--- src/rtl/uart_rx_fifo.sv ---
// rtl/uart_rx_fifo.sv - 8N1 UART receiver with oversampling divider and receive FIFO
module uart_rx_fifo #(
    parameter int FIFO_DEPTH  = 8,
    parameter int DIV_W       = 16,
    parameter int SYNC_STAGES = 2
) (
    input  logic                          clk,
    input  logic                          rst,
    input  logic [DIV_W-1:0]              baud_div,
    input  logic                          rx_i,
    output logic                          rd_valid,
    input  logic                          rd_ready,
    output logic [7:0]                    rd_data,
    output logic [$clog2(FIFO_DEPTH):0]   fifo_count,
    output logic                          frame_err,
    output logic                          overrun,
    input  logic                          clr_err,
    output logic                          busy
);

    localparam int AW = $clog2(FIFO_DEPTH);
    localparam int CW = AW + 1;

    typedef enum logic [2:0] {IDLE, START, DATA, STOP, BRK} state_t;

    state_t               state_q, state_d;
    logic [SYNC_STAGES-1:0] sync_q;
    logic                 rx_s;
    logic [DIV_W-1:0]     div_eff, div_q, cnt_q;
    logic [2:0]           bit_idx_q;
    logic [7:0]           sh_q;
    logic                 cnt_zero;
    logic                 push, fe_set;

    logic [7:0]           mem [FIFO_DEPTH];
    logic [AW-1:0]        wr_ptr_q, rd_ptr_q;
    logic [CW-1:0]        count_q;
    logic                 full, pop, accept;

    assign rx_s     = sync_q[SYNC_STAGES-1];
    assign div_eff  = (baud_div < DIV_W'(4)) ? DIV_W'(4) : baud_div;
    assign cnt_zero = (cnt_q == '0);

    // Metastability synchronizer; idles high so reset does not look like a start bit
    always_ff @(posedge clk) begin
        if (rst) sync_q <= '1;
        else     sync_q <= {sync_q[SYNC_STAGES-2:0], rx_i};
    end

    // Receiver state register
    always_ff @(posedge clk) begin
        if (rst) state_q <= IDLE;
        else     state_q <= state_d;
    end

    // Next-state decode; every timed state acts only when its counter expires
    always_comb begin
        state_d = state_q;
        case (state_q)
            IDLE:  if (!rx_s) state_d = START;
            START: if (cnt_zero) state_d = rx_s ? IDLE : DATA;
            DATA:  if (cnt_zero && bit_idx_q == 3'd7) state_d = STOP;
            STOP:  if (cnt_zero) state_d = rx_s ? IDLE : BRK;
            BRK:   if (rx_s) state_d = IDLE;
            default: state_d = IDLE;
        endcase
    end

    // Receiver outputs: FIFO push request, framing error strobe, busy flag
    always_comb begin
        push   = (state_q == STOP) && cnt_zero && rx_s;
        fe_set = (state_q == STOP) && cnt_zero && !rx_s;
        busy   = (state_q != IDLE);
    end

    // Bit timing counter, bit index and shift register; divider is frozen per frame
    always_ff @(posedge clk) begin
        if (rst) begin
            cnt_q     <= '0;
            bit_idx_q <= '0;
            sh_q      <= '0;
            div_q     <= DIV_W'(4);
        end else begin
            case (state_q)
                IDLE: if (!rx_s) begin
                    div_q <= div_eff;
                    cnt_q <= (div_eff >> 1) - DIV_W'(1);
                end
                START: if (cnt_zero) begin
                    cnt_q     <= div_q - DIV_W'(1);
                    bit_idx_q <= '0;
                end else begin
                    cnt_q <= cnt_q - DIV_W'(1);
                end
                DATA: if (cnt_zero) begin
                    sh_q[bit_idx_q] <= rx_s;
                    cnt_q           <= div_q - DIV_W'(1);
                    bit_idx_q       <= bit_idx_q + 3'd1;
                end else begin
                    cnt_q <= cnt_q - DIV_W'(1);
                end
                STOP: if (!cnt_zero) cnt_q <= cnt_q - DIV_W'(1);
                default: ;
            endcase
        end
    end

    // Framing error is a single-cycle strobe from the stop-bit sample
    always_ff @(posedge clk) begin
        if (rst) frame_err <= 1'b0;
        else     frame_err <= fe_set;
    end

    assign full     = (count_q == CW'(FIFO_DEPTH));
    assign rd_valid = (count_q != '0);
    assign pop      = rd_valid && rd_ready;
    // A full FIFO still accepts when the head is leaving in the same cycle
    assign accept   = push && (!full || pop);
    assign rd_data  = rd_valid ? mem[rd_ptr_q] : 8'h00;
    assign fifo_count = count_q;

    // FIFO storage; stale entries are never visible because rd_data is gated by rd_valid
    always_ff @(posedge clk) begin
        if (accept) mem[wr_ptr_q] <= sh_q;
    end

    // FIFO pointers and occupancy
    always_ff @(posedge clk) begin
        if (rst) begin
            wr_ptr_q <= '0;
            rd_ptr_q <= '0;
            count_q  <= '0;
        end else begin
            if (accept) wr_ptr_q <= wr_ptr_q + AW'(1);
            if (pop)    rd_ptr_q <= rd_ptr_q + AW'(1);
            count_q <= count_q + CW'(accept) - CW'(pop);
        end
    end

    // Sticky overrun; a new drop takes priority over a same-cycle clear
    always_ff @(posedge clk) begin
        if (rst)                         overrun <= 1'b0;
        else if (push && full && !pop)   overrun <= 1'b1;
        else if (clr_err)                overrun <= 1'b0;
    end

endmodule

--- config.mk ---
export PLATFORM = ihp-sg13g2
export DESIGN_NAME = uart_rx_fifo
export DESIGN_NICKNAME = d
export VERILOG_FILES = /design/src/rtl/uart_rx_fifo.sv
export SDC_FILE = /design/constraint.sdc
export NUM_CORES = 1
export LEC_CHECK = 0
export ABC_AREA = 1
export BUFFER_PORTS_ARGS = -buffer_cell sg13g2_buf_2
export CAP_MARGIN = 20
export CORE_UTILIZATION = 40
export CTS_BUF_LIST = sg13g2_buf_8
export CTS_CLUSTER_DIAMETER = 30
export CTS_CLUSTER_SIZE = 4
export DETAILED_ROUTE_END_ITERATION = 7
export GPL_TIMING_DRIVEN = 1
export MAX_ROUTING_LAYER = Metal4
export SYNTH_ARGS = -nofsm -noshare
export SYNTH_HDL_FRONTEND = slang
export SYNTH_SLANG_ARGS = --single-unit
--- constraint.sdc ---
create_clock -name clk -period 2.4 [get_ports clk]
set_input_delay 0.12 -clock clk [delete_from_list [all_inputs] [get_ports clk]]
set_output_delay 0.12 -clock clk [all_outputs]
set_load 0.02 [all_outputs]
--- ihp-sg13g2_excerpts/config.mk ---
# From ihp-sg13g2/config.mk (excerpt)
# A value set with ?= is a default, which the design's own settings replace.
export DONT_USE_CELLS += \
sg13g2_lgcp_1 \
sg13g2_sighold \
sg13g2_slgcp_1 \
sg13g2_dfrbp_2
export IO_PLACER_V ?= Metal2
export IO_PLACER_H ?= Metal3
export MIN_ROUTING_LAYER    ?= Metal2
export MAX_ROUTING_LAYER    ?= Metal5
--- ihp-sg13g2_excerpts/tech.lef ---
# From ihp-sg13g2/lef/sg13g2_tech.lef (excerpt)
LAYER Metal2
  TYPE ROUTING ;
  DIRECTION VERTICAL ;
  PITCH 0.48 ;
  WIDTH 0.20 ;
END Metal2
LAYER Metal3
  TYPE ROUTING ;
  DIRECTION HORIZONTAL ;
  PITCH 0.42 ;
  WIDTH 0.20 ;
END Metal3
LAYER Metal4
  TYPE ROUTING ;
  DIRECTION VERTICAL ;
  PITCH 0.48 ;
  WIDTH 0.20 ;
END Metal4
LAYER Metal5
  TYPE ROUTING ;
  DIRECTION HORIZONTAL ;
  PITCH 0.42 ;
  WIDTH 0.20 ;
END Metal5
# From ihp-sg13g2/lef/sg13g2_stdcell.lef (excerpt)
SITE CoreSite
  CLASS CORE ;
  SIZE 0.48 BY 3.78 ;
END CoreSite
--- ihp-sg13g2_excerpts/setRC.tcl ---
# From ihp-sg13g2/setRC.tcl (excerpt)
# kohm/um and pF/um, for estimates until the routed wires are extracted.
set_layer_rc -layer Metal2 -resistance 2.53519E-03 -capacitance 1.69121E-04
set_layer_rc -layer Metal3 -resistance 1.54329E-03 -capacitance 1.82832E-04
set_layer_rc -layer Metal4 -resistance 6.31424E-04 -capacitance 1.66454E-04
set_layer_rc -layer Metal5 -resistance 6.84051E-04 -capacitance 8.57431E-05
set_wire_rc -signal -resistance 2.07259E-03 -capacitance 1.73072E-04
set_wire_rc -clock -resistance 2.48603E-03 -capacitance 1.44812E-04
--- ihp-sg13g2_excerpts/cells.lib ---
/* Parts of the Liberty data used for synthesis and timing (excerpt, values as in the source). It
   holds, for a selection of cell families, the type with the most instances after synthesis (run
   1). It also covers part of the worst setup path after layout (run 1). Delay tables are given for
   some arcs of that path, cut to the rows and columns near its slews and loads. Further tables are
   examples, with their first few index points only. Everything else is left out. */
/* ihp-sg13g2/lib/sg13g2_stdcell_typ_1p20V_25C.lib */
library (sg13g2_stdcell_typ_1p20V_25C) {
  delay_model : table_lookup;
  capacitive_load_unit (1,pf);
  leakage_power_unit : "1pW";
  time_unit : "1ns";
  voltage_unit : "1V";
  nom_temperature : 25;
  nom_voltage : 1.2;
  operating_conditions (sg13g2_stdcell_typ_1p20V_25C) {
    process : 1;
    temperature : 25;
    voltage : 1.2;
  }
  lu_table_template (TIMING_DELAY_7x7ds1) {
    variable_1 : input_net_transition;
    variable_2 : total_output_net_capacitance;
  }
  power_lut_template (passive_POWER_7x1ds1) {
    variable_1 : input_transition_time;
  }
  cell (sg13g2_buf_1) {
    area : 7.2576;
    pin (X) {
      direction : "output";
      function : "A";
      max_capacitance : 0.3;
      timing () {
        related_pin : "A";
        timing_sense : positive_unate;
        timing_type : combinational;
        cell_fall (TIMING_DELAY_7x7ds1) {
          index_1 ("0.0966, 0.174");
          index_2 ("0.001, 0.0234, 0.039");
          values ( \
            "0.0854813, 0.142136, 0.177085", \
            "0.105421, 0.163464, 0.198522" \
          );
        }
      }
    }
    pin (A) {
      direction : "input";
      capacitance : 0.00226339;
    }
  }
  cell (sg13g2_dfrbpq_1) {
    area : 48.9888;
    cell_leakage_power : 510.516;
    pin (Q) {
      direction : "output";
      function : "IQ";
      max_capacitance : 0.3;
      timing () {
        related_pin : "CLK";
        timing_sense : non_unate;
        timing_type : rising_edge;
        cell_fall (TIMING_DELAY_7x7ds1) {
          index_1 ("0.0186, 0.0966");
          index_2 ("0.001, 0.0234, 0.039");
          values ( \
            "0.154285, 0.209118, 0.243731", \
            "0.191894, 0.246853, 0.281603" \
          );
        }
      }
    }
    pin (CLK) {
      direction : "input";
      capacitance : 0.00276968;
      internal_power () {
        rise_power (passive_POWER_7x1ds1) {
          index_1 ("0.0186, 0.0966");
          values ( \
            "0.0110468, 0.0106605" \
          );
        }
      }
    }
    pin (D) {
      direction : "input";
      capacitance : 0.00141962;
    }
    pin (RESET_B) {
      direction : "input";
      capacitance : 0.00508666;
    }
    ff (IQ,IQN) {
      clear : "RESET_B'";
      clocked_on : "CLK";
      next_state : "D";
    }
  }
  cell (sg13g2_nand2_1) {
    area : 7.2576;
    cell_leakage_power : 81.2456;
    pin (Y) {
      direction : "output";
      function : "!(A*B)";
      max_capacitance : 0.3;
    }
    pin (A) {
      direction : "input";
      capacitance : 0.00288593;
    }
    pin (B) {
      direction : "input";
      capacitance : 0.00297812;
    }
  }
  cell (sg13g2_nand2b_1) {
    area : 9.072;
    pin (Y) {
      direction : "output";
      function : "!(!A_N*B)";
      max_capacitance : 0.3;
      timing () {
        related_pin : "B";
        timing_sense : negative_unate;
        timing_type : combinational;
        cell_fall (TIMING_DELAY_7x7ds1) {
          index_1 ("0.0186, 0.0966");
          index_2 ("0.001, 0.0234, 0.039");
          values ( \
            "0.0378554, 0.132506, 0.196462", \
            "0.0611691, 0.167966, 0.232847" \
          );
        }
      }
    }
    pin (A_N) {
      direction : "input";
      capacitance : 0.00224218;
    }
    pin (B) {
      direction : "input";
      capacitance : 0.00302537;
    }
  }
  cell (sg13g2_nor3_2) {
    area : 16.3296;
    pin (Y) {
      direction : "output";
      function : "!(A+B+C)";
      max_capacitance : 0.6;
      timing () {
        related_pin : "B";
        timing_sense : negative_unate;
        timing_type : combinational;
        cell_rise (TIMING_DELAY_7x7ds1) {
          index_1 ("0.0966, 0.174, 0.3294");
          index_2 ("0.001, 0.0468, 0.078");
          values ( \
            "0.0892436, 0.298488, 0.43628", \
            "0.103805, 0.324675, 0.46273", \
            "0.121817, 0.374676, 0.516109" \
          );
        }
      }
    }
    pin (A) {
      direction : "input";
      capacitance : 0.00575969;
    }
    pin (B) {
      direction : "input";
      capacitance : 0.0057518;
    }
    pin (C) {
      direction : "input";
      capacitance : 0.00557185;
    }
  }
  cell (sg13g2_o21ai_1) {
    area : 9.072;
    cell_leakage_power : 126.64;
    pin (Y) {
      direction : "output";
      function : "!((A1+A2)*B1)";
      max_capacitance : 0.3;
    }
    pin (A1) {
      direction : "input";
      capacitance : 0.00337155;
    }
    pin (A2) {
      direction : "input";
      capacitance : 0.0033406;
    }
    pin (B1) {
      direction : "input";
      capacitance : 0.00320963;
    }
  }
  cell (sg13g2_xnor2_1) {
    area : 14.5152;
    pin (Y) {
      direction : "output";
      function : "!(A^B)";
      max_capacitance : 0.3;
      timing () {
        related_pin : "B";
        timing_sense : non_unate;
        timing_type : combinational;
        cell_rise (TIMING_DELAY_7x7ds1) {
          index_1 ("0.0186, 0.0966");
          index_2 ("0.001, 0.0234");
          values ( \
            "0.04714, 0.18021", \
            "0.0754391, 0.216223" \
          );
        }
      }
    }
    pin (A) {
      direction : "input";
      capacitance : 0.00562179;
    }
    pin (B) {
      direction : "input";
      capacitance : 0.00508831;
    }
  }
}
Use of the excerpt's cells after synthesis (run 1)
{"cell_type": "o21ai_1", "count": 157, "area_um2": 1424.3}
{"cell_type": "dfrbpq_1", "count": 127, "area_um2": 6221.6}
{"cell_type": "nand2_1", "count": 117, "area_um2": 849.1}
{"cell_type": "buf_1", "count": 29, "area_um2": 210.5}
{"cell_type": "nand2b_1", "count": 20, "area_um2": 181.4}
{"cell_type": "xnor2_1", "count": 13, "area_um2": 188.7}
{"cell_type": "nor3_2", "count": 4, "area_um2": 65.3}
{"cell_type": "other types (22)", "count": 365, "area_um2": 3093.2}
{"cell_type": "all cells", "count": 832, "area_um2": 12234.2}

Cell delays on the worst setup path of the routed design (run 1)
Loads are pin plus wire capacitance. Wire resistance can move a delay away from a plain table lookup.
{"block": "layout_launch", "kind": "reg-to-reg", "launch_clk_at_ns": 0.2946}
{"cell_type": "dfrbpq_1", "arc": "CLK->Q", "edges": "rise->fall", "wire_delay_in_ns": 0.0000, "in_slew_ns": 0.0238, "load_cap_pF": 0.0264, "cell_delay_ns": 0.2179, "out_arrival_ns": 0.5125}
{"cell_type": "nor2_2", "arc": "A->Y", "edges": "fall->rise", "wire_delay_in_ns": 0.0002, "in_slew_ns": 0.0865, "load_cap_pF": 0.0178, "cell_delay_ns": 0.1147, "out_arrival_ns": 0.6274}
{"cell_type": "nand4_1", "arc": "A->Y", "edges": "rise->fall", "wire_delay_in_ns": 0.0002, "in_slew_ns": 0.0930, "load_cap_pF": 0.0111, "cell_delay_ns": 0.1662, "out_arrival_ns": 0.7937}
{"cell_type": "nor3_2", "arc": "C->Y", "edges": "fall->rise", "wire_delay_in_ns": 0.0002, "in_slew_ns": 0.1576, "load_cap_pF": 0.0111, "cell_delay_ns": 0.1306, "out_arrival_ns": 0.9244}
{"cell_type": "nand4_1", "arc": "A->Y", "edges": "rise->fall", "wire_delay_in_ns": 0.0001, "in_slew_ns": 0.1196, "load_cap_pF": 0.0104, "cell_delay_ns": 0.1690, "out_arrival_ns": 1.0935}
{"cell_type": "nor3_2", "arc": "B->Y", "edges": "fall->rise", "wire_delay_in_ns": 0.0001, "in_slew_ns": 0.1542, "load_cap_pF": 0.0159, "cell_delay_ns": 0.1710, "out_arrival_ns": 1.2646}
{"cell_type": "nand4_1", "arc": "C->Y", "edges": "rise->fall", "wire_delay_in_ns": 0.0002, "in_slew_ns": 0.1405, "load_cap_pF": 0.0098, "cell_delay_ns": 0.1887, "out_arrival_ns": 1.4535}
{"cell_type": "buf_1", "arc": "A->X", "edges": "fall->fall", "wire_delay_in_ns": 0.0000, "in_slew_ns": 0.1447, "load_cap_pF": 0.0205, "cell_delay_ns": 0.1478, "out_arrival_ns": 1.6013}
{"cell_type": "nor2_1", "arc": "B->Y", "edges": "fall->rise", "wire_delay_in_ns": 0.0002, "in_slew_ns": 0.0734, "load_cap_pF": 0.0118, "cell_delay_ns": 0.1198, "out_arrival_ns": 1.7214}
{"cell_type": "nand2_1", "arc": "A->Y", "edges": "rise->fall", "wire_delay_in_ns": 0.0001, "in_slew_ns": 0.1183, "load_cap_pF": 0.0104, "cell_delay_ns": 0.1067, "out_arrival_ns": 1.8282}
{"cell_type": "nand2_2", "arc": "A->Y", "edges": "fall->rise", "wire_delay_in_ns": 0.0001, "in_slew_ns": 0.0842, "load_cap_pF": 0.0227, "cell_delay_ns": 0.0768, "out_arrival_ns": 1.9051}
{"cell_type": "xnor2_1", "arc": "B->Y", "edges": "rise->rise", "wire_delay_in_ns": 0.0003, "in_slew_ns": 0.0664, "load_cap_pF": 0.0125, "cell_delay_ns": 0.1350, "out_arrival_ns": 2.0404}
{"cell_type": "nand3_1", "arc": "C->Y", "edges": "rise->fall", "wire_delay_in_ns": 0.0000, "in_slew_ns": 0.1395, "load_cap_pF": 0.0077, "cell_delay_ns": 0.1358, "out_arrival_ns": 2.1762}
{"cell_type": "nand2_1", "arc": "A->Y", "edges": "fall->rise", "wire_delay_in_ns": 0.0001, "in_slew_ns": 0.1038, "load_cap_pF": 0.0038, "cell_delay_ns": 0.0557, "out_arrival_ns": 2.2320}
{"cell_type": "nand2b_1", "arc": "B->Y", "edges": "rise->fall", "wire_delay_in_ns": 0.0000, "in_slew_ns": 0.0421, "load_cap_pF": 0.0040, "cell_delay_ns": 0.0582, "out_arrival_ns": 2.2902}
{"cell_type": "nor2b_1", "arc": "B_N->Y", "edges": "fall->fall", "wire_delay_in_ns": 0.0000, "in_slew_ns": 0.0392, "load_cap_pF": 0.0037, "cell_delay_ns": 0.0743, "out_arrival_ns": 2.3645}
{"block": "layout_capture", "arrival_time_ns": 2.3646, "required_time_ns": 2.5796, "path_slack_ns": 0.2150}

==> metrics, run 1 <==
Area contributors post-synth=dfrbpq_1 (51%), o21ai_1 (12%), nand2_1 (6.9%); static leakage=993.0 nW; core area=slightly below 30000 µm²; gr usage total=0.09305; num ports=37; min Tclk post-route=2.185 ns; Final Hold Fails=0; worst-margin pin slew=0.3307 ns; Sw Share=0.2477; ys flop type=dfrbpq_1; CTS sink cnt=around 130; Area growth syn-to-layout=20.50%; number of global-route vias before repair=6001; Rel. slew slack=0.8681; NetSw=1.681 mW; critical path required time=2.58 ns; drt first pass iters=4; Max Fclk=0.4577 GHz; clock latency on the worst-skew pair=0.30 ns; Critical Path End Type=flop; vias=5771; Int Pwr=5.103 mW; Clk pwr share=0.322; CTS Root Cell=buf_8; worst ir drop on vdd=10.50 mV; Core Rows=45; cell count after synthesis=about 830; Starting Density=0.4128; Antenna Nets Post-Route=0; #FFs+latches synth=~130; HPWL Detailed=~16000 µm; CP Launch Type=flop; die height=209.9 µm; synthesized area=12230 µm²; Syn Area/Cell=around 15 µm²; GRT Residual Overflow=0; Cell Pwr Density=460.2 nW/µm²; vias per inst=around 5.4; failing checks=max-fanout violations; Ant. Diodes=0; first-pass GRT wire length=35360 µm; largest net degree at the start of global routing=17; design area=14740 µm²; CP arrival=2.36 ns; Comb pwr share=0.199; sequential-to-total area share from yosys stat=0.5085; Clock Pin Slew Worst Setup and Hold Paths=0.02 ns; Max Slew Vio Count=0; max-fanout violation count=1; total routed wirelength=21590 µm; Max Cap Viol=0; ratio of cells with drive above 1 in the final layout=0.09915; setup TNS=0 ns; part of the cycle the worst path needs=0.9104; Util after Layout=0.4974; status=finished, violations left; Hold/Removal Path Class=in -> reg; worst-case clock skew=0.008493 ns; CTS H-tree depth=5; placed cell areas=13490 µm²; CTS tree=built; Die W=209.9 µm; GPL Wtd Cong=0.6098; Crit Path Class=reg -> reg; Num CTS Buffers=49; fin nets=1081; fillers=around 1800; Yosys top cell area share=0.5085; Max FO, Critical Path=5; DR DRC count=0; largest buffer count on any clock path=3; Flop pwr share=0.479; Final Setup Violations=0; initial antenna violation count=0; IO buf count=36; post-synth cell types=29; hold slack=0.02731 ns; Routed wire per std cell=20.39 µm; Yosys warnings=1; cell taking the most area after synthesis=dfrbpq_1; Initial DRC Count=between 200 and 250; RSZ-0062 raised after global routing=yes; Die ar.=44050 µm²; # Taps=0
## state kept, by name (all words and copies together), names as in the netlist, named ones only
signal and flops:
cnt_q 16, fifo_count 4, bit_idx_q 3, state_q 3, sh_q 8, overrun 1, frame_err 1, div_q 16
rd_ptr_q 3, sync_q 2, mem 64, wr_ptr_q 3
## cells in the mapped netlist (11+ instances only)
cell      number
inv_1         97
nand2_1      117
dfrbpq_1     127
buf_2         11
nor2_1        51
nand2b_1      20
nand3_1       25
o21ai_1      157
nor3_1        30
buf_1         29
a21oi_1       87
xnor2_1       13
## metal layers
metal   global-route usage  wire length [µm]  vias up
Metal1                   -                 -     3211
Metal2              0.1618             11580     2488
Metal3              0.1116              9627       72
Metal4           0.0002994               387        0
Metal5                   -                 0        -
## cells by family after synthesis
kind of cell,count (synthesis),share of synthesized area
multiplexers,8,0.01186
AO/OA/AOI/OAI,265,0.2027
AND/OR/NAND/NOR,272,0.1821
other,1,0.0005932
XOR/XNOR,15,0.01780
buffers and inverters,144,0.07638
flip-flops,127,0.5085
## worst max-delay path, cell delays in order, from the launching register on
cell and delay [ns]:
dfrbpq_1 0.22, nor2_2 0.11, nand4_1 0.17, nor3_2 0.13
nand4_1 0.17, nor3_2 0.17, nand4_1 0.19, buf_1 0.15
nor2_1 0.12, nand2_1 0.11, nand2_2 0.08, xnor2_1 0.13
nand3_1 0.14, nand2_1 0.06, nand2b_1 0.06, nor2b_1 0.07
## cell type report
| class | instances | area (µm²) | share of cell area |
|---|---|---|---|
| sequential | 127 | 6222 | 0.4220 |
| multi-input combinational | 560 | 5093 | 0.3455 |
| clock buffer | 49 | 1156 | 0.07840 |
| tie | 127 | 921.7 | 0.06252 |
| timing repair buffer | 96 | 802.0 | 0.05440 |
| inverter | 99 | 542.5 | 0.03680 |
| clock inverter | 1 | 5.443 | 0.0003692 |
## cells in the final DEF (no fill, tap or decap), drive strengths merged, types with 6 or more instances in the layout
cell      n
nand2   121
dfrbpq  127
nor3     34
buf     142
nor2     52
nand4     6
nand2b   20
xnor2    13
o21ai   157
a221oi    9
nand3    25
mux2      8
a21oi    87
inv     100
a22oi     9
tiehi   127
nor2b     6
## timing repair
action / in CTS / in global routing
endpoints found under the setup margin: 0 / 9
endpoints found under the hold margin: 3 / 0
gates resized for setup: 0 / 7
setup buffers: 0 / 2
hold buffers: 3 / 0
## power by group through the flow
stage / Combinational [mW] / Sequential, mW / Clock (mW)
2_1_floorplan: 0.953 / 3.26 / 0
3_3_place_gp: 1.32 / 3.27 / 0
3_5_place_dp: 1.32 / 3.27 / 0
4_1_cts: 1.33 / 3.25 / 2.22
5_1_grt: 1.53 / 3.27 / 2.31
6_report: 1.35 / 3.25 / 2.18
## through the flow
step,instances,power [mW],worst slack (ns)
after floorplan,958,4.212,0.4145
after global placement,1004,4.588,0.1985
after detailed placement,1004,4.594,0.1732
after CTS,1057,6.802,0.1520
after global routing,1059,7.120,-0.01216
final,1059,6.785,0.2150
## worst paths after layout
path                             startpoint             to  cells after the start  slack [ns]
worst max-delay path               cnt_q[0]  fifo_count[3]                     15        0.21
worst min-delay path            baud_div[8]       div_q[8]                      3        0.03
worst max register to register     cnt_q[0]  fifo_count[3]                     15        0.21
worst min register to register    sync_q[0]      sync_q[1]                      1        0.26
Note: power is estimated with default switching activity, not from simulation.
==> run 2: changes to the inputs <==
- CORE_ASPECT_RATIO: not set -> 0.5
- GPL_TIMING_DRIVEN: 1 -> not set
- SLEW_MARGIN: not set -> 20
==> run 2 against run 1 <==
Net effect:
- the run still ends with max-fanout violations unresolved
- power increased by 0.54%
- register-to-register slack got worse by 0.02 ns
- sequential share of layout area decreased by 0.28 points
- highest routed layer unchanged
==> metrics, run 2 (synthesis gave the netlist of run 1 again) <==
vias per inst=5.662; Reg2Reg Setup Slack=0.20 ns; Hold/Removal Path Class=in -> reg; Die W=roughly 280 µm; fillers=between 1500 and 2000; initial antenna violation count=0; die height=158.7 µm; worst-margin pin slew=0.3396 ns; core area=29840 µm²; most frequent cells in the layout=o21ai_1 (157), dfrbpq_1 (127), tiehi (127); Critical Path End Type=flop; Antenna Nets Post-Route=0; min Tclk post-route=2.201 ns; HPWL Detailed=17250 µm; Regs by FF count=mem (64), cnt_q (16), div_q (16); CTS H-tree depth=5; Final Setup Violations=0; ratio of cells with drive above 1 in the final layout=0.1029; total routed wirelength=22830 µm; hold path cells=3; Biggest register=mem; GPL Wtd Cong=between 0.5 and 0.6; vias=6053; Worst Hold End=div_q[5]; GRT Residual Overflow=0; max-fanout violation count=1; Rel. slew slack=0.8646; Starting Density=0.4100; max FFs per register=64; Core Rows=32; critical path required time=2.56 ns; Cell Pwr Density=around 460 nW/µm²; worst ir drop on vdd=about 3.7 mV; gr usage total=0.09516; # Taps=0; Max Slew Vio Count=0; Max FO, Critical Path=8; worst hold path startpoint=baud_div[5]; Num CTS Buffers=49; CP arrival=2.36 ns; placed instance count=1004; IO buf count=36; CTS Root Cell=buf_8; DR DRC count=0; Ant. Diodes=0; commonest non-fill, non-tap cell in the layout=o21ai_1; CP Launch Type=flop; static leakage=around 1000 nW; status=finished, violations left; reg2reg end=mem[5][5]; design area=approximately 15000 µm²; drt first pass iters=5; Crit Path Class=reg -> reg; fin nets=about 1100; number of global-route vias before repair=~6100; placed cell areas=13500 µm²; Die ar.=44800 µm²; hold slack=0.02375 ns; Critical R2R Launch=cnt_q[0]; worst-case clock skew=0.009118 ns; pre-CTS setup slack=around 0.16 ns; largest buffer count on any clock path=3; Final Hold Fails=0; R2R depth=14; first-pass GRT wire length=37610 µm; failing checks=max-fanout violations; Routed wire per std cell=21.36 µm; part of the cycle the worst path needs=0.9170; Max Cap Viol=0; Final WS setup=0.1992 ns; clock latency on the worst-skew pair=roughly 0.30 ns; num ports=37; Clock Pin Slew Worst Setup and Hold Paths=0.02 ns; Area growth syn-to-layout=21.31%; Max Fclk=0.4544 GHz; largest net degree at the start of global routing=17; CTS sink cnt=127; Initial DRC Count=310; CTS tree=built; RSZ-0062 raised after global routing=yes; overall power=approximately 7 mW; fin cells=between 1000 and 1500
run 2: metal layers:
metal	up-vias	global-route usage	wire length (µm)
Metal1	3238	-	-
Metal2	2700	0.1729	12640
Metal3	115	0.1087	9706
Metal4	0	0	489
Metal5	-	-	0
run 2: through the flow:
stage	util	setup TNS, ns
global placement	0.4523	0
finish	0.4973	0
detailed placement	0.4523	0
floorplan	-	0
CTS	0.4929	0
global route	0.4973	-0.1486
run 2: layout make-up:
type                    count  area, µm²  share of cell area
inverters                  99      542.5             0.03655
tie cells                 127      921.7             0.06210
repair buffers            106      899.9             0.06064
clock buffers              49       1156             0.07787
multi-input cells         560       5095              0.3433
flip-flops and latches    127       6222              0.4192
clock inverters             1      5.443           0.0003667
run 2: report_power, final:
part           switching, mW  internal [mW]  total (mW)
combinational          0.895          0.464        1.36
clock                  0.713           1.49        2.20
sequential             0.116           3.14        3.26
run 2: timing repair:
| item | 4_1_cts | 5_1_grt |
|---|---|---|
| hold buffers | 3 | 0 |
| setup endpoints to repair | 0 | 36 |
| resized for setup | 0 | 8 |
| setup buffers | 0 | 12 |
| endpoints found under the hold margin | 3 | 0 |
run 2: worst max-delay path by stage:
| stage | from | to | slack [ns] | cells past startpoint |
|---|---|---|---|---|
| after CTS | cnt_q[0] | mem[0][5] | 0.15 | 12 |
| after floorplan | cnt_q[0] | mem[7][0] | 0.41 | 13 |
| after global routing | cnt_q[0] | mem[5][5] | -0.03 | 14 |
| after global placement | div_q[0] | cnt_q[15] | 0.22 | 19 |
| final | cnt_q[0] | mem[5][5] | 0.20 | 14 |
| after detailed placement | cnt_q[0] | mem[0][5] | 0.16 | 12 |
run 2: critical path: stages (launching register included):
cell and delay [ns]:
dfrbpq_1 0.22, nor2_2 0.11, nand4_1 0.16, nor3_2 0.14
nand4_1 0.19, nor3_2 0.16, nand4_1 0.15, buf_1 0.11
nor3_2 0.16, nand2_2 0.13, inv_2 0.09, nand4_1 0.11
buf_2 0.14, buf_2 0.13, o21ai_1 0.10
==> run 3: changes to the inputs <==
- PLACE_DENSITY: not set -> 0.62
==> run 3 against run 2 <==
Net effect:
- the flow still finishes with violations (max-fanout violations)
- count of clock-buffer cells in the layout did not move
- cell area fell by 0.50%
- register-to-register slack barely moved
- routed wire length fell by 2.6%
- via count fell by 1.9%
- power rose by 0.28%
- combinational power barely moved
- clock power barely moved
- sequential share of layout area rose by 0.21 points
- critical path type unchanged
==> metrics, run 3 (synthesis gave the netlist of run 1 again) <==
commonest non-fill, non-tap cell in the layout=o21ai_1; RSZ-0062 raised after global routing=yes; Multi-input gate area=5093 µm²; part of the cycle the worst path needs=0.9213; first-pass GRT wire length=36600 µm; Ant. Diodes=0; static leakage=1005 nW; design area=about 15000 µm²; Num CTS Buffers=49; IO buf count=36; critical-path cell list=nor2_2 -> nand4_1 -> nor3_2 -> nand4_1 -> nor3_2 -> nand4_1 -> buf_1 -> nor2_1 -> nand2_1 -> nand2_2 -> xnor2_1 -> nand3_1 -> nand2_1 -> nand2b_1 -> nor2b_1; total routed wirelength=22240 µm; GRT Residual Overflow=0; Critical R2R Launch=cnt_q[0]; largest buffer count on any clock path=3; CP Launch Type=flop; failing checks=max-fanout violations; Critical Path End Type=flop; max FFs per register=64; ratio of cells with drive above 1 in the final layout=0.09887; Cell Pwr Density=~460 nW/µm²; Routed wire per std cell=20.94 µm; Max Slew Vio Count=0; crit path from=cnt_q[0]; placed cell areas=~13000 µm²; Seq. cell area=6222 µm²; Area growth syn-to-layout=20.70%; vias=5941; GPL Wtd Cong=0.5972; CTS H-tree depth=5; worst hold path startpoint=baud_div[8]; most frequent cells in the layout=o21ai_1 (157), dfrbpq_1 (127), tiehi (127); gr usage total=0.09319; Final Hold Fails=0; Die W=between 200 and 300 µm; hold slack=0.02347 ns; core area=between 20000 and 30000 µm²; Rel. slew slack=0.8609; Starting Density=0.4100; clock latency on the worst-skew pair=around 0.30 ns; Crit Path Class=reg -> reg; fin nets=1084; Hold/Removal Path Class=in -> reg; vias per inst=5.594; Core Rows=32; num ports=37; Max Cap Viol=0; Die ar.=about 45000 µm²; worst ir drop on vdd=5.966 mV; DR DRC count=0; # Taps=0; overall power=6.841 mW; Max Fclk=0.4523 GHz; Initial DRC Count=between 200 and 250; drt first pass iters=4; initial antenna violation count=0; Biggest register=mem; cell mode on critical path=nand4_1; number of global-route vias before repair=6086; CTS sink cnt=127; worst-case clock skew=just under 0.01 ns; Clock Pin Slew Worst Setup and Hold Paths=0.03 ns; Max FO, Critical Path=5; max-fanout violation count=1; slowest stage cell, crit path=dfrbpq_1; Regs by FF count=mem (64), cnt_q (16), div_q (16); setup TNS=0 ns; worst-margin pin slew=0.3488 ns; Final Setup Violations=0; largest net degree at the start of global routing=17; die height=158.7 µm; critical path required time=2.58 ns; fillers=1789; min Tclk post-route=2.211 ns; Largest stage delay, worst path=between 0.2 and 0.25 ns; CTS Root Cell=buf_8; CTS tree=built; status=finished, violations left; HPWL Detailed=16680 µm; Antenna Nets Post-Route=0; CP arrival=2.39 ns
## run 3: layout make-up
cell class,count,share of cell area
multi-input cells,560,0.3449
clock inverters,1,0.0003686
inverters,99,0.03674
repair buffers,99,0.05603
clock buffers,49,0.07826
flip-flops and latches,127,0.4213
tie cells,127,0.06242
## run 3: path summary, 6_finish.rpt
check / end / depth (start not counted) / slack, ns
min reg2reg: sync_q[1] / 1 / 0.26
max reg2reg: fifo_count[3] / 15 / 0.19
min: div_q[8] / 3 / 0.02
max: fifo_count[3] / 15 / 0.19
## run 3: stage by stage
stage / cells / worst slack [ns] / utilization
3_3_place_gp: 1005 / 0.2292 / 0.4520
3_5_place_dp: 1005 / 0.2012 / 0.4520
5_1_grt: 1062 / -0.008099 / 0.4948
2_1_floorplan: 958 / 0.4145 / -
4_1_cts: 1059 / 0.1585 / 0.4931
6_report: 1062 / 0.1889 / 0.4948
## run 3: power by group
group          switching [mW]  internal, mW
logic                   0.900         0.475
clock network           0.721          1.49
registers               0.111          3.14
## run 3: worst max-delay path, delay by kind of cell, from the launching register on
family,cells,cell delay [ns]
buffers and inverters,1,0.16
flip-flops,1,0.22
XOR/XNOR,1,0.14
AND/OR/NAND/NOR,13,1.57
## run 3: routing by layer
layer	wire, µm	track usage	share of wire
Metal5	0	-	0
Metal2	12150	0.1669	0.55
Metal4	423	0	0.019
Metal3	9661	0.1083	0.43
## run 3: repair_timing
item,CTS,global route
hold endpoints to repair,4,0
setup buffers,0,3
endpoints found under the setup margin,0,13
resized for setup,0,8
hold buffers,4,0
